[config.mk]
export PLATFORM = ihp-sg13g2
export DESIGN_NAME = zion_basic_circuit_lib_hs_pipe
export DESIGN_NICKNAME = d
export VERILOG_FILES = /design/src/rtl/zion_basic_circuit_lib_pkg.sv /design/src/rtl/zion_basic_circuit_lib_hs_stage.sv /design/src/rtl/zion_basic_circuit_lib_hs_pipe.sv
export SDC_FILE = /design/constraint.sdc
export NUM_CORES = 1
export LEC_CHECK = 0
export ABC_AREA = 1
export BUFFER_PORTS_ARGS = -buffer_cell sg13g2_buf_2
export CAP_MARGIN = 40
export CORE_ASPECT_RATIO = 0.75
export CORE_MARGIN = 20
export CORE_UTILIZATION = 55
export CTS_BUF_LIST = sg13g2_buf_4 sg13g2_buf_8 sg13g2_buf_16
export DETAILED_ROUTE_END_ITERATION = 8
export PLACE_DENSITY = 0.81
export SYNTH_ARGS = -nofsm -noshare
export SYNTH_HDL_FRONTEND = slang
export SYNTH_SLANG_ARGS = --single-unit
[constraint.sdc]
create_clock -name clk -period 3.2 [get_ports clk]
set_input_delay 0.16 -clock clk [delete_from_list [all_inputs] [get_ports clk]]
set_output_delay 0.16 -clock clk [all_outputs]
set_load 0.02 [all_outputs]
[src/rtl/zion_basic_circuit_lib_pkg.sv]
// Shared helpers and defaults for the zion basic circuit library pipeline blocks.
package zion_basic_circuit_lib_pkg;

    localparam int unsigned HS_PIPE_WIDTH_DEF = 32;
    localparam int unsigned HS_PIPE_DEPTH_DEF = 3;

    // Width needed to count 0..depth valid stages.
    function automatic int unsigned cnt_w(input int unsigned depth);
        return $clog2(depth + 1);
    endfunction

endpackage

[src/rtl/zion_basic_circuit_lib_hs_stage.sv]
// One valid+data pipeline stage; data only captures on a valid load so bubbles keep old data.
module zion_basic_circuit_lib_hs_stage #(
    parameter int unsigned      WIDTH    = 32,
    parameter logic [WIDTH-1:0] INI_DATA = WIDTH'(1)
) (
    input  logic             clk,
    input  logic             rst,
    input  logic             load,
    input  logic             inVld,
    input  logic [WIDTH-1:0] inDat,
    output logic             vld,
    output logic [WIDTH-1:0] dat
);

    always_ff @(posedge clk or posedge rst) begin
        if (rst) begin
            vld <= 1'b0;
        end else if (load) begin
            vld <= inVld;
        end
    end

    always_ff @(posedge clk or posedge rst) begin
        if (rst) begin
            dat <= INI_DATA;
        end else if (load && inVld) begin
            dat <= inDat;
        end
    end

endmodule

[src/rtl/zion_basic_circuit_lib_hs_pipe.sv]
// Multi-stage valid/ready register pipeline with bubble collapsing, synchronous flush
// and a registered occupancy count.
module zion_basic_circuit_lib_hs_pipe
    import zion_basic_circuit_lib_pkg::*;
#(
    parameter int unsigned      WIDTH    = HS_PIPE_WIDTH_DEF,
    parameter int unsigned      DEPTH    = HS_PIPE_DEPTH_DEF,
    parameter logic [WIDTH-1:0] INI_DATA = WIDTH'(1),
    parameter int unsigned      CNT_W    = cnt_w(DEPTH)
) (
    input  logic             clk,
    input  logic             rst,
    input  logic             iVld,
    output logic             oRdy,
    input  logic [WIDTH-1:0] iDat,
    output logic             oVld,
    input  logic             iRdy,
    output logic [WIDTH-1:0] oDat,
    input  logic             iFlush,
    output logic [CNT_W-1:0] oCnt
);

    logic [DEPTH-1:0] vld;
    logic [WIDTH-1:0] dat [DEPTH];
    logic [DEPTH:0]   mv;
    logic [DEPTH-1:0] ld;
    logic [DEPTH-1:0] in_vld;
    logic             in_xfer;
    logic             out_xfer;
    logic [CNT_W-1:0] cnt_q;

    // Advance chain: a stage may load if it is empty or its successor moves.
    always_comb begin
        mv        = '0;
        mv[DEPTH] = iRdy;
        for (int k = DEPTH - 1; k >= 0; k--) begin
            mv[k] = !vld[k] || mv[k+1];
        end
    end

    // Flush loads a bubble into every stage, which clears vld but leaves data intact.
    always_comb begin
        ld     = '0;
        in_vld = '0;
        for (int k = 0; k < DEPTH; k++) begin
            ld[k] = mv[k] || iFlush;
            if (k == 0) begin
                in_vld[k] = iVld && !iFlush;
            end else begin
                in_vld[k] = vld[k-1] && !iFlush;
            end
        end
    end

    for (genvar k = 0; k < DEPTH; k++) begin : g_stage
        logic [WIDTH-1:0] stage_in;
        if (k == 0) begin : g_head
            assign stage_in = iDat;
        end else begin : g_body
            assign stage_in = dat[k-1];
        end

        zion_basic_circuit_lib_hs_stage #(
            .WIDTH    (WIDTH),
            .INI_DATA (INI_DATA)
        ) u_stage (
            .clk   (clk),
            .rst   (rst),
            .load  (ld[k]),
            .inVld (in_vld[k]),
            .inDat (stage_in),
            .vld   (vld[k]),
            .dat   (dat[k])
        );
    end

    assign oRdy     = mv[0] && !iFlush;
    assign oVld     = vld[DEPTH-1] && !iFlush;
    assign oDat     = dat[DEPTH-1];
    assign in_xfer  = iVld && oRdy;
    assign out_xfer = oVld && iRdy;

    always_ff @(posedge clk or posedge rst) begin
        if (rst) begin
            cnt_q <= '0;
        end else if (iFlush) begin
            cnt_q <= '0;
        end else begin
            cnt_q <= cnt_q + CNT_W'(in_xfer) - CNT_W'(out_xfer);
        end
    end

    assign oCnt = cnt_q;

endmodule

* Yosys cells after proc, flatten, opt, wreduce, memory -nomap -nowiden
Index checks and enable logic that the tools add are counted.
** Word-level totals
- Input port bits :: 37
- Output and inout port bits :: 36
- Register bits :: 101
- Logic and storage cells :: 30
** Operators by class
- Multiplexer cells :: 1
- $add $sub $neg :: 2
- Reduce and logical (&&, ||, !) cells :: 20
** Operators by type and width (number)
- logical AND 1 bit :: 10
- logical OR 1 bit :: 6
- zero test 1 bit :: 4
- adder 2 x 1 -> 2 bit :: 1
- two-way mux 2 bit :: 1
- subtractor 2 x 1 -> 2 bit :: 1

* Logic depth before layout (Yosys ltp)
Gate-level depths: netlist of the first run.
- Depth in word-level cells :: 9
- Gate-level depth with buffers :: 11
- Depth with buffers taken out :: 10

* By module
A second synthesis of the first run with hierarchy kept.
** Unflattened totals
- Cell total of the unflattened synthesis :: 470
- Area, all modules :: 8758.1 µm²
** Modules (own cells, without submodules)
- zion_basic_circuit_lib_hs_stage :: seq. area each 1616.6 µm², cells an instance 146, times used 3, area an instance 2796.0 µm²
- zion_basic_circuit_lib_hs_pipe :: seq. area each 98.0 µm², cells an instance 32, times used 1, area an instance 370.1 µm²

* Worst setup path after synthesis of the first run
OpenSTA, ideal clock, no wires.
- Kind :: reg-to-reg
- Start point :: register g_stage[2].u_stage.vld
- End point :: register cnt_q[1] (netlist: oCnt[1])
- Data arrival time :: 0.820 ns
- Cell stages (with the launch flop) :: 10
- Data required time :: 3.080 ns
- Period minus slack after synthesis :: 0.940 ns
- Buffers on the path :: 0
- Library setup time :: 0.120 ns
- Setup slack :: 2.260 ns
- Cell sequence :: dfrbpq_1 > inv_4 > nor2_1 > nand2_1 > inv_1 > nand3_1 > nand2_2 > inv_1 > nand2_1 > nor2b_1
** On the way
- Elaborated cells between the ends (all ways) :: 11
- Those cells by class :: add/sub: 2; mux: 1; reduce/logical: 8
** RTL lines
- start: declaration :: line zion_basic_circuit_lib_hs_stage.sv:11 : output logic vld,
- start signal: assignment :: line zion_basic_circuit_lib_hs_stage.sv:19 : vld <= inVld;
- logical AND 1 bit :: line zion_basic_circuit_lib_hs_pipe.sv:78 : assign oVld = vld[DEPTH-1] && !iFlush;
- via oVld :: line zion_basic_circuit_lib_hs_pipe.sv:16 : output logic oVld,
- logical AND 1 bit :: line zion_basic_circuit_lib_hs_pipe.sv:81 : assign out_xfer = oVld && iRdy;
- subtractor 2 x 1 -> 2 bit :: line zion_basic_circuit_lib_hs_pipe.sv:89 : cnt_q <= cnt_q + CNT_W'(in_xfer) - CNT_W'(out_xfer);
- two-way mux 2 bit :: line zion_basic_circuit_lib_hs_pipe.sv:86 : end else if (iFlush) begin
- end signal: assignment :: line zion_basic_circuit_lib_hs_pipe.sv:89
- end: declaration :: line zion_basic_circuit_lib_hs_pipe.sv:30 : logic [CNT_W-1:0] cnt_q;
The timed path passes the listed nets, and every way through them passes these cells.
A chain may end at the register's enable or synchronous reset.

* Worst setup path in the final report of the first run
- Start point :: register g_stage[2].u_stage.vld
- End point :: register g_stage[2].u_stage.dat[12]
** On the way
- Word-level cells in the longest chain between the ends :: 4
** Ends and longest elaborated chain
- zero test 1 bit :: line zion_basic_circuit_lib_hs_pipe.sv:37 : mv[k] = !vld[k] || mv[k+1];
- logical OR 1 bit :: line zion_basic_circuit_lib_hs_pipe.sv:37
- logical OR 1 bit :: line zion_basic_circuit_lib_hs_pipe.sv:46 : ld[k] = mv[k] || iFlush;
- logical AND 1 bit :: line zion_basic_circuit_lib_hs_stage.sv:26 : end else if (load && inVld) begin
- end signal: assignment :: line zion_basic_circuit_lib_hs_stage.sv:27 : dat <= inDat;
- end: declaration :: line zion_basic_circuit_lib_hs_stage.sv:12 : output logic [WIDTH-1:0] dat
Every way passes these cells.

==> results of run 1 <==
==> logic make-up (layout without fill, tap and decap cells) <==
family,Yosys count,count (layout),synth area share [%]
simple gates,67,67,7.17
mux,53,53,13.3
compound gates,47,47,5.91
flops,101,101,68.6
buf+inv,46,199,5.03
==> power by group <==
part           total [mW]  switching [mW]  internal, mW
Clock                1.14           0.363         0.773
Combinational       0.429           0.214         0.215
Sequential           2.13          0.0874          2.05
==> worst max-delay path by stage <==
stage	cells past startpoint	startpoint	endpoint
after CTS	10	g_stage[2].u_stage.vld	g_stage[2].u_stage.dat[11]
after detailed placement	10	iRdy	g_stage[2].u_stage.dat[15]
final	10	g_stage[2].u_stage.vld	g_stage[2].u_stage.dat[12]
after global routing	10	g_stage[2].u_stage.vld	g_stage[2].u_stage.dat[11]
after global placement	10	iRdy	g_stage[2].u_stage.dat[15]
after floorplan	1	rst	g_stage[0].u_stage.dat[0]
==> stage by stage <==
stage          instance area (µm²)  worst slack [ns]  cells
6_report                      9290              1.65    467
5_1_grt                       9290              1.52    467
4_1_cts                       9290              1.66    467
3_5_place_dp                  7930              1.66    405
3_3_place_gp                  7930              1.73    405
2_1_floorplan                 7220              1.09    314
==> cell usage after synthesis (all sizes together) <==
master | instances | area share [%]
dfrbpq | 101 | 69
mux2 | 53 | 13
nand2 | 34 | 3.6
inv | 30 | 2.4
o21ai | 25 | 3.1
nor2 | 24 | 2.5
a21oi | 22 | 2.8
buf | 16 | 2.7
nand3 | 4 | 0.50
nor2b | 2 | 0.25
and2 | 1 | 0.13
nand2b | 1 | 0.13
nor3 | 1 | 0.13
==> flip-flops by register name (all words and copies together), names as in the netlist <==
signal	count
g_stage.u_stage.dat	96
g_stage.u_stage.vld	3
oCnt	2
==> metal layers <==
layer	vias to the layer above	GRT usage [%]
Metal1	1408	-
Metal2	1143	16.5
Metal3	26	10.7
Metal4	0	0
Metal5	-	0
==> cell type report <==
| type | count | area share, % |
|---|---|---|
| Inverter | 30 | 1.84 |
| Multi-Input combinational cell | 167 | 20.5 |
| Sequential cell | 101 | 53.3 |
| Clock buffer | 17 | 7.97 |
| Clock inverter | 11 | 0.645 |
| Timing Repair Buffer | 141 | 15.7 |
==> worst register-to-register path, stage delays in order (launching register included) <==
cell and delay, ns:
dfrbpq_1 0.21, inv_4 0.03, nor2_2 0.07, inv_1 0.05
nand3_1 0.12, buf_1 0.20, buf_1 0.22, buf_1 0.20
buf_1 0.19, nand2_1 0.08, o21ai_1 0.05
==> impl_metrics.tcl, run 1 <==
set metrics [dict create \
    crit_top_cell "buf_1" \
    antennaDiodeCount 0 \
    slew_viol_final 0 \
    cts_resized 0 \
    clk_latency_ns 0.46 \
    drc_errors 0 \
    arrival_ns 1.88 \
    worst_r2r_path_depth 10 \
    tns_ns 0 \
    required_ns 3.53 \
    grt_start_max_net_pins 17 \
    synth_nets 351 \
    postCtsSetupRepairBufs 0 \
    seq_area_frac_synth_pct 68.6 \
    antenna_found_initial 0 \
    top_layer_used "Metal4" \
    dp_hpwl_um 8640 \
    routed-via-count 2577 \
    violations "fanout limit" \
    max-cap-violations 0 \
    grt.overflow.total 0 \
    metal4_length_um 104 \
    clockRootBuffer "buf_4" \
    ios 73 \
    rows 25 \
    max_stage_delay_ns 0.22 \
    path_buf_inv 6 \
    r2r-end "g_stage[2].u_stage.dat[12]" \
    multi_input_area_um2 1910 \
    viasPerCell 5.52 \
    timing.rr.start "g_stage[2].u_stage.vld" \
    ctsLongestPathBuffers 2 \
    leakagePower_nw 285 \
    setup_viol 0 \
    cts_made_buffers 17 \
    hold_violations 0 \
    synth_seq_cells 101 \
    layout_commonest_cell "dfrbpq_1" \
    ys_types 20 \
    power.total_mw 3.70 \
    finClkSkew_ns 0.00358 \
    rsz0062_at_grt "false" \
    cp_max_fo 8 \
    startpoint_type "flop" \
    slew_headroom_pct 87.0 \
    clk_pin_slew_worst_paths_ns 0.04 \
    track_usage_pct 6.67 \
    fill_cells 483 \
    avgSynthCellArea_um2 23.0 \
    routed_wirelength_um 11500 \
    worst_pin_slew_ns 0.327 \
    min-delay-start "iVld" \
    ctsHoldBuffers 34 \
    fmax_mhz 645 \
    powerDensity_nw_per_um2 398 \
    dieWidth_um 172 \
    ant_nets 0 \
    critPathSlowestCell "buf_1" \
    final_cell_mix "dfrbpq_1 (101), buf_2 (72), mux2_1 (53)" \
    grt_pass1_vias 2783 \
    hold_ws_ns 0.0915 \
    irDropWorstVdd_v 0.00159 \
    path_cells "inv_4 -> nor2_2 -> inv_1 -> nand3_1 -> buf_1 -> buf_1 -> buf_1 -> buf_1 -> nand2_1 -> o21ai_1" \
    grt_first_pass_wirelength_um 18200 \
    cts_sinks 101 \
    h-tree-depth 4 \
    hold_class "input port to flop" \
    wl_per_cell_um 24.6 \
    syn_inst 314 \
    cp_top_family "buffers and inverters" \
    syn2layout_area_growth_pct 28.7 \
    dieArea_um2 24000 \
    fp.dieH_um 139 \
    utilization_pct 74.4 \
    fin_crit_ns 1.55 \
    core_area_um2 12500 \
    holdPathStages 4 \
    drt_iter0_drc 99 \
    path_class "flop to flop" \
    syn_area_um2 7220 \
    fin_crit_sh_pct 48.4 \
    drive_gt1_share_pct 20.3 \
    seqCellArea_um2 4950 \
    taps 0 \
    worstHoldEndpoint "g_stage[0].u_stage.dat[26]" \
    dr.pass1.iters 4 \
    worst_setup_path_end_kind "flop" \
    route.metal3.wl_um 5020 \
    gp_congestion 0.511 \
    fin_nets 495 \
    io_buffer_count 72 \
    fanout_violations 1 \
    status "finished, violations left" \
    wl_metal2_um 6350 \
    cts_tree "done" \
    start_util_pct 57.8 \
    r2r_slack_ns 1.65 \
    synth_warnings 1 \
]
Note: power is estimated with default switching activity, not from simulation.
==> inputs of run 2 (changes only) <==
--- a/config.mk
+++ b/config.mk
@@ -5,15 +5,15 @@
 export SDC_FILE = /design/constraint.sdc
 export NUM_CORES = 1
 export LEC_CHECK = 0
-export ABC_AREA = 1
+export ABC_AREA = 0
 export BUFFER_PORTS_ARGS = -buffer_cell sg13g2_buf_2
 export CAP_MARGIN = 40
 export CORE_ASPECT_RATIO = 0.75
 export CORE_MARGIN = 20
-export CORE_UTILIZATION = 55
+export CORE_UTILIZATION = 49
 export CTS_BUF_LIST = sg13g2_buf_4 sg13g2_buf_8 sg13g2_buf_16
 export DETAILED_ROUTE_END_ITERATION = 8
-export PLACE_DENSITY = 0.81
+export PLACE_DENSITY = 0.77
 export SYNTH_ARGS = -nofsm -noshare
 export SYNTH_HDL_FRONTEND = slang
 export SYNTH_SLANG_ARGS = --single-unit
==> constraint.sdc (replaced) <==
create_clock -name clk -period 1.4 [get_ports clk]
set_input_delay 0.07 -clock clk [delete_from_list [all_inputs] [get_ports clk]]
set_output_delay 0.07 -clock clk [all_outputs]
set_load 0.02 [all_outputs]
==> impl_metrics.tcl, run 2 <==
set metrics [dict create \
    max-cap-violations 0 \
    start_util_pct 52.3 \
    drt_iter0_drc 89 \
    synth_seq_cells 101 \
    cp_max_fo 8 \
    metal4_length_um 39 \
    path_class "input port to flop" \
    h-tree-depth 4 \
    dp_hpwl_um 8360 \
    core_area_um2 13600 \
    grt_pass1_vias 2613 \
    yosysMostFrequentCell "dfrbpq_1" \
    fmax_mhz 799 \
    grt_first_pass_wirelength_um 17500 \
    taps 0 \
    startpoint_type "input port" \
    dr.pass1.iters 4 \
    io_buffer_count 72 \
    slew_headroom_pct 90.5 \
    synth_nets 276 \
    violations "fanout limit" \
    cts_made_buffers 17 \
    avgSynthCellArea_um2 29.9 \
    worst_pin_slew_ns 0.239 \
    track_usage_pct 6.03 \
    placedCellCount 333 \
    grt.overflow.total 0 \
    clockRootBuffer "buf_8" \
    drive_gt1_share_pct 26.0 \
    tns_ns 0 \
    largest_register "g_stage.u_stage.dat" \
    required_ns 1.57 \
    dieArea_um2 25900 \
    fin_nets 424 \
    fanout_violations 1 \
    layout_commonest_cell "dfrbpq_1" \
    leakagePower_nw 365 \
    syn2layout_area_growth_pct 29.8 \
    fin_crit_ns 1.25 \
    yosysTopAreaCellShare_pct 69.3 \
    routed_wirelength_um 11100 \
    route.metal3.wl_um 5250 \
    finClkSkew_ns 0.00675 \
    routed-via-count 2213 \
    ant_nets 0 \
    clk_latency_ns 0.29 \
    wl_metal2_um 5770 \
    status "finished, violations left" \
    dieWidth_um 179 \
    drc_errors 0 \
    ios 73 \
    syn_inst 239 \
    antenna_found_initial 0 \
    ctsLongestPathBuffers 2 \
    syn_area_um2 7140 \
    stdcell_count 396 \
    final_cell_mix "dfrbpq_1 (101), mux2_1 (94), buf_2 (80)" \
    synth_warnings 1 \
    seq_area_frac_synth_pct 69.3 \
    worst_setup_path_end_kind "flop" \
    power.total_mw 8.92 \
    fin_crit_sh_pct 89.4 \
    arrival_ns 1.43 \
    clk_pin_slew_worst_paths_ns 0.03 \
    ys_types 15 \
    wl_per_cell_um 27.9 \
    setup_viol 0 \
    rsz0062_at_grt "false" \
    cts_sinks 101 \
    powerDensity_nw_per_um2 963 \
    hold_class "input port to async pin" \
    cts_resized 0 \
    slew_viol_final 0 \
    fill_cells 562 \
    irDropWorstVdd_v 0.00419 \
    viasPerCell 5.59 \
    antennaDiodeCount 0 \
    gp_congestion 0.509 \
    yosys.area.top_type "dfrbpq_1" \
    ys_top_cells_by_count "dfrbpq_1 (101), mux2_1 (94), buf_2 (9)" \
    cts_tree "done" \
    largest_register_ffs 96 \
    rows 26 \
    yosys_most_used_dff "dfrbpq_1" \
    yosys-top-cells-area "dfrbpq_1 (69%), mux2_1 (24%), buf_8 (1.3%)" \
    hold_violations 0 \
    grt_start_max_net_pins 17 \
    fp.dieH_um 145 \
]
## run 2: cell types whose count changed in the layout (fill, tap and decap cells not counted), moves of 20 or more
| cell | delta |
|---|---|
| o21ai_1 | -23 |
| a21oi_1 | -20 |
| inv_1 | -24 |
| nor2_1 | -21 |
| nand2_1 | -25 |
| mux2_1 | +41 |
## run 2: cells by family (layout without fill, tap and decap cells)
group | Yosys count | in the layout | share of synthesized area, %
flops | 101 | 101 | 69.3
mux | 97 | 97 | 24.7
buf+inv | 18 | 175 | 2.85
simple gates | 17 | 17 | 2.16
compound gates | 4 | 4 | 0.509
xor+xnor | 2 | 2 | 0.407
## run 2: layout make-up
cell class | count | area, µm² | area share, %
Inverter | 5 | 29.0 | 0.313
Sequential cell | 101 | 4950 | 53.4
Clock buffer | 17 | 749 | 8.09
Multi-Input combinational cell | 120 | 1980 | 21.4
Timing Repair Buffer | 142 | 1490 | 16.1
Clock inverter | 11 | 59.9 | 0.646
## run 2: repair_timing
action,in CTS,in global routing
setup buffers,0,0
endpoints found under the hold margin,35,0
hold buffers,35,0
endpoints found under the setup margin,0,0
## run 2: stage by stage
step / area (µm²) / hold slack [ns] / util [%] / worst slack (ns)
final: 9260 / 0.0240 / 68.0 / 0.148
after detailed placement: 7880 / 0.235 / 57.8 / 0.179
after floorplan: 7140 / 0.151 / - / 0.239
after CTS: 9260 / 0.0128 / 68.0 / 0.152
after global placement: 7880 / 0.226 / 57.8 / 0.220
after global routing: 9260 / 0.0114 / 68.0 / 0.0605
## run 2: worst paths after layout
path / start / end / slack, ns / cells past startpoint
max in group asynchronous: rst / g_stage[1].u_stage.dat[24] / 0.91 / 4
worst min register to register: g_stage[0].u_stage.dat[0] / g_stage[0].u_stage.dat[0] / 0.30 / 2
worst max register to register: g_stage[2].u_stage.vld / g_stage[0].u_stage.dat[5] / 0.18 / 5
min in group clk: iVld / oCnt[1] / 0.28 / 5
worst min-delay path: rst / g_stage[2].u_stage.dat[27] / 0.02 / 2
worst max-delay path: iRdy / g_stage[0].u_stage.dat[5] / 0.15 / 7
## run 2: worst max-delay path, cell delays in order
cell and delay (ns):
dlygate4sd3_1 0.36, buf_2 0.09, nand3b_1 0.16, o21ai_1 0.19, buf_2 0.19, buf_2 0.18, mux2_1 0.19
## run 2: routing by layer
metal,global-route usage [%],up-vias,part of all wire (%)
Metal1,-,1228,-
Metal2,14.3,980,52
Metal3,10.2,5,48
Metal4,0,0,0.35
Metal5,0,-,0
## run 2: report_power, final
part           internal (mW)  switching (mW)  total, mW
combinational          0.677           0.509       1.19
clock                   1.73           0.830       2.56
sequential              4.92           0.260       5.18
total                   7.33            1.60       8.92
